## config.mk

```make
export PLATFORM = asap7
export DESIGN_NAME = sseg_scan_decoder
export DESIGN_NICKNAME = d
export VERILOG_FILES = /design/src/rtl/sseg_pkg.sv /design/src/rtl/sseg2hex.sv /design/src/rtl/sseg_scan_decoder.sv
export SDC_FILE = /design/constraint.sdc
export NUM_CORES = 1
export LEC_CHECK = 0
export BUFFER_PORTS_ARGS = -buffer_cell BUFx4_ASAP7_75t_R
export CAP_MARGIN = 20
export CORE_MARGIN = 0.5
export CORE_UTILIZATION = 60
export CORNER = BC
export CTS_CLUSTER_DIAMETER = 30
export DETAILED_ROUTE_END_ITERATION = 6
export PLACE_DENSITY = 0.8
export SYNTH_ARGS = -nofsm -noshare
export SYNTH_HDL_FRONTEND = slang
export SYNTH_SLANG_ARGS = --single-unit
```

## constraint.sdc

```tcl
# times in ps, capacitances in fF
create_clock -name clk -period 770 [get_ports clk]
set_input_delay 38.5 -clock clk [delete_from_list [all_inputs] [get_ports clk]]
set_output_delay 38.5 -clock clk [all_outputs]
set_load 10 [all_outputs]
```

## src/rtl/sseg_pkg.sv

```systemverilog
// sseg_pkg: shared glyph table, scan FSM states and anode index helper for the 7-segment path.
// Latency: n/a (types, constants and a combinational helper only).
// Backpressure: n/a.
package sseg_pkg;

   localparam int SSEG_W = 7;

   // Segment codes gfedcba, active-low (0 = lit), indexed by hex value.
   localparam logic [SSEG_W-1:0] SSEG_CODES [0:15] = '{
      7'h40, 7'h79, 7'h24, 7'h30,   // 0 1 2 3
      7'h19, 7'h12, 7'h02, 7'h78,   // 4 5 6 7
      7'h00, 7'h10, 7'h08, 7'h03,   // 8 9 A b
      7'h46, 7'h21, 7'h06, 7'h0E    // C d E F
   };

   typedef enum logic [1:0] {
      IDLE,
      SETTLE,
      HELD
   } scan_state_t;

   // Index of the lowest zero bit; callers pad unused upper bits with ones.
   function automatic logic [4:0] onehot_low_idx(input logic [31:0] an_bits);
      logic [4:0] idx;
      idx = '0;
      for (int b = 31; b >= 0; b--) begin
         if (!an_bits[b]) idx = 5'(b);
      end
      return idx;
   endfunction

endpackage

```

## src/rtl/sseg2hex.sv

```systemverilog
// sseg2hex: reverse glyph lookup, segment pattern -> {hit, hex}, from the shared code table.
// Latency: combinational. Backpressure: none.
// Ports: sseg (gfedcba, active-low) in; hit (pattern is a hex glyph) and hex (value) out.
module sseg2hex
   import sseg_pkg::*;
(
   input  logic [SSEG_W-1:0] sseg,
   output logic              hit,
   output logic [3:0]        hex
);

   always_comb begin
      hit = 1'b0;
      hex = '0;
      for (int v = 0; v < 16; v++) begin
         if (sseg == SSEG_CODES[v]) begin
            hit = 1'b1;
            hex = 4'(v);
         end
      end
   end

endmodule

```

## src/rtl/sseg_scan_decoder.sv

```systemverilog
// sseg_scan_decoder: samples a multiplexed 7-segment bus and rebuilds each digit's hex value.
// Latency: capture_stb SYNC_STAGES+STABLE_CYCLES cycles after a new an/sseg is first sampled.
// Backpressure: none; the display bus cannot be stalled, unstable patterns are simply ignored.
// Ports: clk, rst (sync, active-high); an/sseg bus in; hex_flat, digit_valid, digit_bad,
//        capture_stb, capture_idx out.
module sseg_scan_decoder
   import sseg_pkg::*;
#(
   parameter int N_DIGITS       = 4,
   parameter int SYNC_STAGES    = 2,
   parameter int STABLE_CYCLES  = 16,
   parameter int TIMEOUT_CYCLES = 1048576
) (
   input  logic                        clk,
   input  logic                        rst,
   input  logic [N_DIGITS-1:0]         an,
   input  logic [6:0]                  sseg,
   output logic [4*N_DIGITS-1:0]       hex_flat,
   output logic [N_DIGITS-1:0]         digit_valid,
   output logic [N_DIGITS-1:0]         digit_bad,
   output logic                        capture_stb,
   output logic [$clog2(N_DIGITS)-1:0] capture_idx
);

   localparam int S_W   = N_DIGITS + SSEG_W;
   localparam int IDX_W = $clog2(N_DIGITS);
   localparam int CNT_W = $clog2(STABLE_CYCLES + 1);
   localparam int TO_W  = $clog2(TIMEOUT_CYCLES + 1);
   localparam logic [CNT_W-1:0] CNT_DONE = CNT_W'(STABLE_CYCLES);
   localparam logic [TO_W-1:0]  TO_MAX   = TO_W'(TIMEOUT_CYCLES);
   localparam logic [TO_W-1:0]  TO_LAST  = TO_W'(TIMEOUT_CYCLES - 1);

   logic [S_W-1:0]      sync_q [SYNC_STAGES];
   logic [S_W-1:0]      samp;
   logic [S_W-1:0]      prev_q;
   logic [N_DIGITS-1:0] an_s;
   logic [N_DIGITS-1:0] an_low;
   logic [SSEG_W-1:0]   seg_s;
   logic                onehot;
   logic                changed;
   logic                cap_now;
   logic                dec_hit;
   logic [3:0]          dec_hex;
   logic [IDX_W-1:0]    cap_idx;
   scan_state_t         state;
   logic [CNT_W-1:0]    settle_cnt;
   logic [TO_W-1:0]     to_cnt [N_DIGITS];

   // All-ones reset value reads as a blank display with no anode active.
   always_ff @(posedge clk) begin
      if (rst) begin
         for (int k = 0; k < SYNC_STAGES; k++) sync_q[k] <= '1;
      end else begin
         sync_q[0] <= {an, sseg};
         for (int k = 1; k < SYNC_STAGES; k++) sync_q[k] <= sync_q[k-1];
      end
   end

   assign samp    = sync_q[SYNC_STAGES-1];
   assign an_s    = samp[S_W-1:SSEG_W];
   assign seg_s   = samp[SSEG_W-1:0];
   assign an_low  = ~an_s;
   // Exactly one anode low: non-zero and a power of two.
   assign onehot  = (an_low != '0) && ((an_low & (an_low - N_DIGITS'(1))) == '0);
   assign changed = (samp != prev_q);
   assign cap_now = (state == SETTLE) && !changed && (settle_cnt == CNT_DONE);
   assign cap_idx = IDX_W'(onehot_low_idx({{(32-N_DIGITS){1'b1}}, an_s}));

   sseg2hex u_dec (
      .sseg (seg_s),
      .hit  (dec_hit),
      .hex  (dec_hex)
   );

   always_ff @(posedge clk) begin
      if (rst) begin
         state       <= IDLE;
         settle_cnt  <= '0;
         prev_q      <= '1;
         hex_flat    <= '0;
         digit_valid <= '0;
         digit_bad   <= '0;
         capture_stb <= 1'b0;
         capture_idx <= '0;
         for (int i = 0; i < N_DIGITS; i++) to_cnt[i] <= '0;
      end else begin
         prev_q      <= samp;
         capture_stb <= cap_now;
         if (cap_now) capture_idx <= cap_idx;

         case (state)
            IDLE: begin
               if (onehot) begin
                  state      <= SETTLE;
                  settle_cnt <= CNT_W'(1);
               end
            end
            default: begin
               // SETTLE and HELD react identically to a new sample.
               if (changed) begin
                  state      <= onehot ? SETTLE : IDLE;
                  settle_cnt <= onehot ? CNT_W'(1) : '0;
               end else if (state == SETTLE) begin
                  if (cap_now) begin
                     state      <= HELD;
                     settle_cnt <= '0;
                  end else begin
                     settle_cnt <= settle_cnt + CNT_W'(1);
                  end
               end
            end
         endcase

         // Capture takes priority over the timeout on the same digit.
         for (int i = 0; i < N_DIGITS; i++) begin
            if (cap_now && (cap_idx == IDX_W'(i))) begin
               to_cnt[i]      <= '0;
               digit_valid[i] <= dec_hit;
               digit_bad[i]   <= !dec_hit;
               if (dec_hit) hex_flat[4*i +: 4] <= dec_hex;
            end else if (to_cnt[i] != TO_MAX) begin
               to_cnt[i] <= to_cnt[i] + TO_W'(1);
               if (to_cnt[i] == TO_LAST) digit_valid[i] <= 1'b0;
            end
         end
      end
   end

endmodule

```

==> results of run 1 <==
## layer usage
metal	up-vias	global-route usage, %
M1	2730	-
M2	3601	24.9
M3	348	20.7
M4	32	3.28
M5	0	2.73
M6	0	0
M7	-	0
## synth_stat cells, drive strengths merged
| cell type | number |
|---|---|
| AO22 | 6 |
| OA21 | 15 |
| OR5 | 11 |
| OA211 | 19 |
| AO21 | 10 |
| XNOR2 | 19 |
| OR2 | 36 |
| AND5 | 13 |
| AND3 | 85 |
| NAND3 | 4 |
| XOR2 | 11 |
| NAND2 | 84 |
| AOI21 | 10 |
| DFFHQN | 151 |
| OR4 | 23 |
| AND2 | 27 |
| AO31 | 1 |
| NOR2 | 32 |
| NOR3 | 3 |
| AND4 | 35 |
| AO221 | 6 |
| BUF | 32 |
| OAI21 | 19 |
| OA31 | 3 |
| OR3 | 43 |
| AOI211 | 3 |
| AOI22 | 1 |
| INV | 54 |
## how the worst max path moves through the flow
stage                               start                           to  slack, ps  cells past startpoint
2_1_floorplan  to_cnt[1][0]$_SDFFCE_PN0P_  to_cnt[1][20]$_SDFFCE_PN0P_        518                      6
3_3_place_gp     sync_q[0][12]$_SDFF_PP1_  to_cnt[2][19]$_SDFFCE_PN0P_        457                      6
3_5_place_dp     sync_q[0][12]$_SDFF_PP1_  to_cnt[2][19]$_SDFFCE_PN0P_        453                      6
4_1_cts          sync_q[0][12]$_SDFF_PP1_  to_cnt[2][19]$_SDFFCE_PN0P_        457                      6
5_1_grt          sync_q[0][12]$_SDFF_PP1_  to_cnt[2][19]$_SDFFCE_PN0P_        445                      6
6_report         sync_q[0][12]$_SDFF_PP1_  to_cnt[2][19]$_SDFFCE_PN0P_        456                      6
## sequential cells by signal (all words and copies together), names as in the netlist
signal       cells
sync_q          22
digit_bad        4
capture_idx      2
hex_flat        16
to_cnt          84
settle_cnt       5
capture_stb      1
state            2
prev_q          11
digit_valid      4
## through the flow
stage | power, mW | utilization, % | setup WS [ps] | hold slack, ps | instance area (um2)
3_5_place_dp | 0.354 | 63.2 | 453 | 30.7 | 106
4_1_cts | 0.682 | 67.4 | 457 | 5.42 | 113
5_1_grt | 0.694 | 67.4 | 445 | 2.40 | 113
3_3_place_gp | 0.353 | 63.2 | 457 | 30.5 | 106
2_1_floorplan | 0.351 | - | 518 | 30.4 | 102
6_report | 0.680 | 67.4 | 456 | 7.26 | 113
## logic make-up (layout without fill, tap and decap cells)
kind of cell / count (synthesis) / after routing / share of synthesized area, %
AO/OA/AOI/OAI: 93 / 93 / 11.0
XOR/XNOR: 30 / 30 / 4.72
buffers and inverters: 86 / 137 / 4.98
flip-flops: 151 / 151 / 43.2
AND/OR/NAND/NOR: 396 / 396 / 36.1
## power groups by stage
| stage | Clock [mW] | Combinational, mW | Sequential (mW) |
|---|---|---|---|
| 2_1_floorplan | 0 | 0.0353 | 0.316 |
| 3_3_place_gp | 0 | 0.0343 | 0.319 |
| 3_5_place_dp | 0 | 0.0348 | 0.319 |
| 4_1_cts | 0.337 | 0.0361 | 0.310 |
| 5_1_grt | 0.346 | 0.0377 | 0.310 |
| 6_report | 0.334 | 0.0363 | 0.310 |
## tightest hold or removal path: stages
cell and delay, ps:
BUFx2 10, BUFx4 17, OR2x2 15
## final cells by class
class	instances	area (um2)	area share [%]
Clock inverter	6	0.496	0.438
Inverter	54	2.36	2.09
Clock buffer	26	5.73	5.06
Timing Repair Buffer	51	4.87	4.30
Tap cell	96	2.80	2.47
Multi-Input combinational cell	519	52.9	46.7
Sequential cell	151	44.0	38.9
==> impl_metrics.tcl, run 1 <==
set metrics [dict create \
    status "finished, final reports clean" \
    grt_max_degree 38 \
    hold_class "in2reg" \
    whs_endpoint "sync_q[0][9]$_SDFF_PP1_" \
    ys_seq_area_share_pct 43.2 \
    regToRegEndpoint "to_cnt[2][19]$_SDFFCE_PN0P_" \
    vias_per_cell 7.43 \
    synth_top_area_share_pct 43.2 \
    cts_resized 0 \
    routed_wl_mm 1.64 \
    dp_cells 860 \
    grt_pass1_wl_mm 2.73 \
    combPwrFrac_pct 5.3 \
    maxCapViolations 0 \
    p_sw_uw 147 \
    finClkSkew_ps 4.23 \
    p_seq_share_pct 45.5 \
    clkPwrFrac_pct 49.2 \
    synth_cell_types 35 \
    synth_area_um2 102 \
    final_layout_size_suffix_gt1_share_pct 27.0 \
    reg2reg_from "sync_q[0][12]$_SDFF_PP1_" \
    yosys-top-cells-area "DFFHQNx1 43%, AND3x1 7.2%, NAND2x1 7.2%" \
    cp_top_family "simple AND/OR/NAND/NOR gates" \
    min_path_cells 3 \
    antenna_left 0 \
    htree_levels 4 \
    start_util_pct 60.7 \
    antenna_cells 0 \
    die_y_um 14.0 \
    vias 6711 \
    finalHoldViolations 0 \
    holdBufCountCts 11 \
    p_per_area_mw_per_mm2 6010 \
    wl_per_cell_um 1.82 \
    pin_count 40 \
    grt_pass1_vias 6193 \
    yosys.area.top_type "DFFHQNx1" \
    cpMaxStageDelayCell "DFFHQNx1" \
    first_iter_violations 251 \
    tns_ps 0 \
    dieArea_um2 197 \
    post-cts-setup-buffers 0 \
    synthesis.nets 769 \
    final_common_cell "DFFHQNx1" \
    critPathArrivalTime_ps 373 \
    drc 0 \
    layout_common_cells "151 x DFFHQNx1, 84 x NAND2x1, 84 x AND3x1" \
    root_buffer "BUFx4" \
    vdd_drop_max_mv 2.32 \
    gr-total-overflow 0 \
    wl_m4_um 132 \
    critPathKind "reg2reg" \
    crit_path_end_kind "register" \
    max_freq_mhz 3180 \
    die_w_um 14.0 \
    nFillCells 791 \
    area_delta_synth_final_pct 11.0 \
    cts_num_sinks 151 \
    ys_warn_count 1 \
    path_clk_slew_ps 13 \
    slowest_delay_ps 76 \
    synth_cells 756 \
    cp_max_fo 20 \
    period_needed_ps 314 \
    fin_cells 903 \
    cts_buffers 17 \
    cp-start-kind "register" \
    top_layer "M5" \
    grt_usage_pct 10.6 \
    p_leak_nw 74.0 \
    gp_congestion 0.582 \
    max_slew_margin_pct 65.9 \
    dp_hpwl_mm 1.18 \
    ys_ff_latch 151 \
    crit_chain "XNOR2x2, AND4x2, AND3x1, AND4x1, NOR3x1, OA211x2" \
    wl_m3_um 810 \
    drt-pass1-iter-count 4 \
    min_from "an[2]" \
    clock_latency_ps 63 \
    syn_avg_cell_area_um2 0.135 \
    core_area_um2 168 \
    timing.critical_path.buf_inv 0 \
    r2r_setup_slack_ps 456 \
    rr_worst_depth 6 \
    worst_pin_slew_ps 109 \
    nets 807 \
    cts_buffer_depth 2 \
    period_share_pct 40.8 \
    power.internal_uw 533 \
    setup_viol 0 \
    placement.io_buffers 39 \
    cts_tree "built" \
    drv_slew 0 \
    critPathRequiredTime_ps 829 \
    m2_length_um 673 \
    core.rowCount 48 \
    rsz0062_at_grt "false" \
    swShare_pct 21.6 \
]
No activity file was read; power rests on OpenSTA's default activity.
==> run 2, diff against run 1 <==
==> constraint.sdc (replaced) <==
# times in ps, capacitances in fF
create_clock -name clk -period 300 [get_ports clk]
set_input_delay 15 -clock clk [delete_from_list [all_inputs] [get_ports clk]]
set_output_delay 15 -clock clk [all_outputs]
set_load 10 [all_outputs]
==> impl_metrics.tcl, run 2 (synthesized netlist as in run 1, its figures left out) <==
set metrics [dict create \
    largest_reg_flops 84 \
    htree_levels 4 \
    die_y_um 14.0 \
    rr_worst_depth 6 \
    max_slew_margin_pct 63.9 \
    path_clk_slew_ps 11 \
    grt_usage_pct 11.0 \
    cp_common_cell "AND3x1" \
    setup_viol 0 \
    cts_resized 0 \
    clock_latency_ps 62 \
    nFillCells 822 \
    hold_class "in2reg" \
    finalHoldViolations 0 \
    final_common_cell "DFFHQNx1" \
    finClkSkew_ps 4.47 \
    max_freq_mhz 3490 \
    cpMaxStageDelayCell "DFFHQNx1" \
    worstSetupStartpoint "sync_q[0][17]$_SDFF_PP1_" \
    multi_input_area_um2 52.9 \
    status "finished, final reports clean" \
    tns_ps 0 \
    gr-total-overflow 0 \
    grt_max_degree 37 \
    critPathRequiredTime_ps 357 \
    cp_top_family "simple AND/OR/NAND/NOR gates" \
    drv_slew 0 \
    core_area_um2 168 \
    cts_num_sinks 151 \
    drc 0 \
    holdBufCountCts 33 \
    r2r_setup_slack_ps 14 \
    nets 840 \
    critPathKind "reg2reg" \
    top_register "to_cnt" \
    drt-pass1-iter-count 4 \
    rsz0062_at_grt "false" \
    worst_slack_ps 13.7 \
    period_share_pct 95.4 \
    dp_slack_ps 19.1 \
    gp_congestion 0.587 \
    layout_common_cells "151 x DFFHQNx1, 84 x NAND2x1, 84 x AND3x1" \
    p_leak_nw 76.0 \
    cts_buffer_depth 2 \
    cp_max_fo 17 \
    dp_hpwl_mm 1.19 \
    placement.io_buffers 39 \
    root_buffer "BUFx4" \
    vias_per_cell 7.37 \
    die_w_um 14.0 \
    antenna_left 0 \
    maxCapViolations 0 \
    slowest_delay_ps 65 \
    worst_pin_slew_ps 116 \
    wl_per_cell_um 1.81 \
    crit_cells 6 \
    pin_count 40 \
    first_iter_violations 147 \
    largestRegisters "to_cnt x84, sync_q x22, hex_flat x16" \
    vias 6875 \
    vdd_drop_max_mv 5.55 \
    grt_pass1_vias 6388 \
    regToRegEndpoint "to_cnt[0][20]$_SDFFCE_PN0P_" \
    start_util_pct 60.7 \
    critPathArrivalTime_ps 343 \
    post-cts-setup-buffers 0 \
    antenna_cells 0 \
    area_delta_synth_final_pct 13.4 \
    cts_tree "built" \
    final_layout_size_suffix_gt1_share_pct 29.6 \
    timing.critical_path.buf_inv 0 \
    cp-start-kind "register" \
    crit_end "to_cnt[0][20]$_SDFFCE_PN0P_" \
    core.rowCount 48 \
    cts_buffers 17 \
    dieArea_um2 197 \
    routed_wl_mm 1.69 \
    crit_path_end_kind "register" \
    p_per_area_mw_per_mm2 15200 \
    crit_chain "XNOR2x2, AND4x2, AND3x1, AND3x1, NOR2x1, AND2x2" \
    grt_pass1_wl_mm 2.86 \
    utilization_pct 68.8 \
    period_needed_ps 286 \
    reg2reg_from "sync_q[0][17]$_SDFF_PP1_" \
    seq_area_um2 44.0 \
]
[run 2: changes by cell type in the layout (fill, tap and decap cells not counted), sizes merged]
cell  before  now
BUF       77  111
INV       60   56
[run 2: final cells by class]
| cell class | count | area share, % |
|---|---|---|
| Tap cell | 96 | 2.42 |
| Sequential cell | 151 | 38.1 |
| Timing Repair Buffer | 84 | 6.43 |
| Multi-Input combinational cell | 519 | 45.7 |
| Clock inverter | 2 | 0.126 |
| Inverter | 54 | 2.04 |
| Clock buffer | 27 | 5.16 |
[run 2: how the worst min path moves through the flow]
stage / slack, ps / end / cells past startpoint / from
2_1_floorplan: 20 / sync_q[0][0]$_SDFF_PP1_ / 1 / sseg[0]
3_3_place_gp: 31 / sync_q[0][13]$_SDFF_PP1_ / 1 / sync_q[0][2]$_SDFF_PP1_
3_5_place_dp: 31 / sync_q[0][21]$_SDFF_PP1_ / 1 / sync_q[0][10]$_SDFF_PP1_
4_1_cts: 5 / sync_q[0][2]$_SDFF_PP1_ / 5 / sseg[2]
5_1_grt: 4 / sync_q[0][6]$_SDFF_PP1_ / 5 / sseg[6]
6_report: 8 / sync_q[0][6]$_SDFF_PP1_ / 5 / sseg[6]
[run 2: per-stage QoR]
| step | std cells | power (mW) | cell area [um2] | hold WS [ps] |
|---|---|---|---|---|
| global placement | 871 | 0.909 | 107 | 30.6 |
| finish | 933 | 1.75 | 116 | 7.51 |
| global route | 933 | 1.78 | 116 | 4.43 |
| detailed placement | 871 | 0.911 | 107 | 30.7 |
| floorplan | 756 | 0.901 | 102 | 19.6 |
| CTS | 933 | 1.75 | 116 | 4.82 |
[run 2: routing by layer]
| layer | vias to the layer above | global-route usage, % | wire length [um] |
|---|---|---|---|
| M1 | 2793 | - | - |
| M2 | 3712 | 25.6 | 668 |
| M3 | 330 | 22.1 | 861 |
| M4 | 38 | 2.87 | 132 |
| M5 | 2 | 2.99 | 29 |
| M6 | 0 | 0 | 0 |
| M7 | - | 0 | 0 |
[run 2: report_power, final]
part           internal, mW  total [mW]  switching [mW]
sequential            0.774       0.790          0.0160
combinational        0.0537       0.108          0.0544
clock                 0.563       0.856           0.292
[run 2: tightest hold or removal path: cells and delay by family]
family | cells | cell delay, ps
buffers and inverters | 4 | 52
and+or+nand+nor | 1 | 14
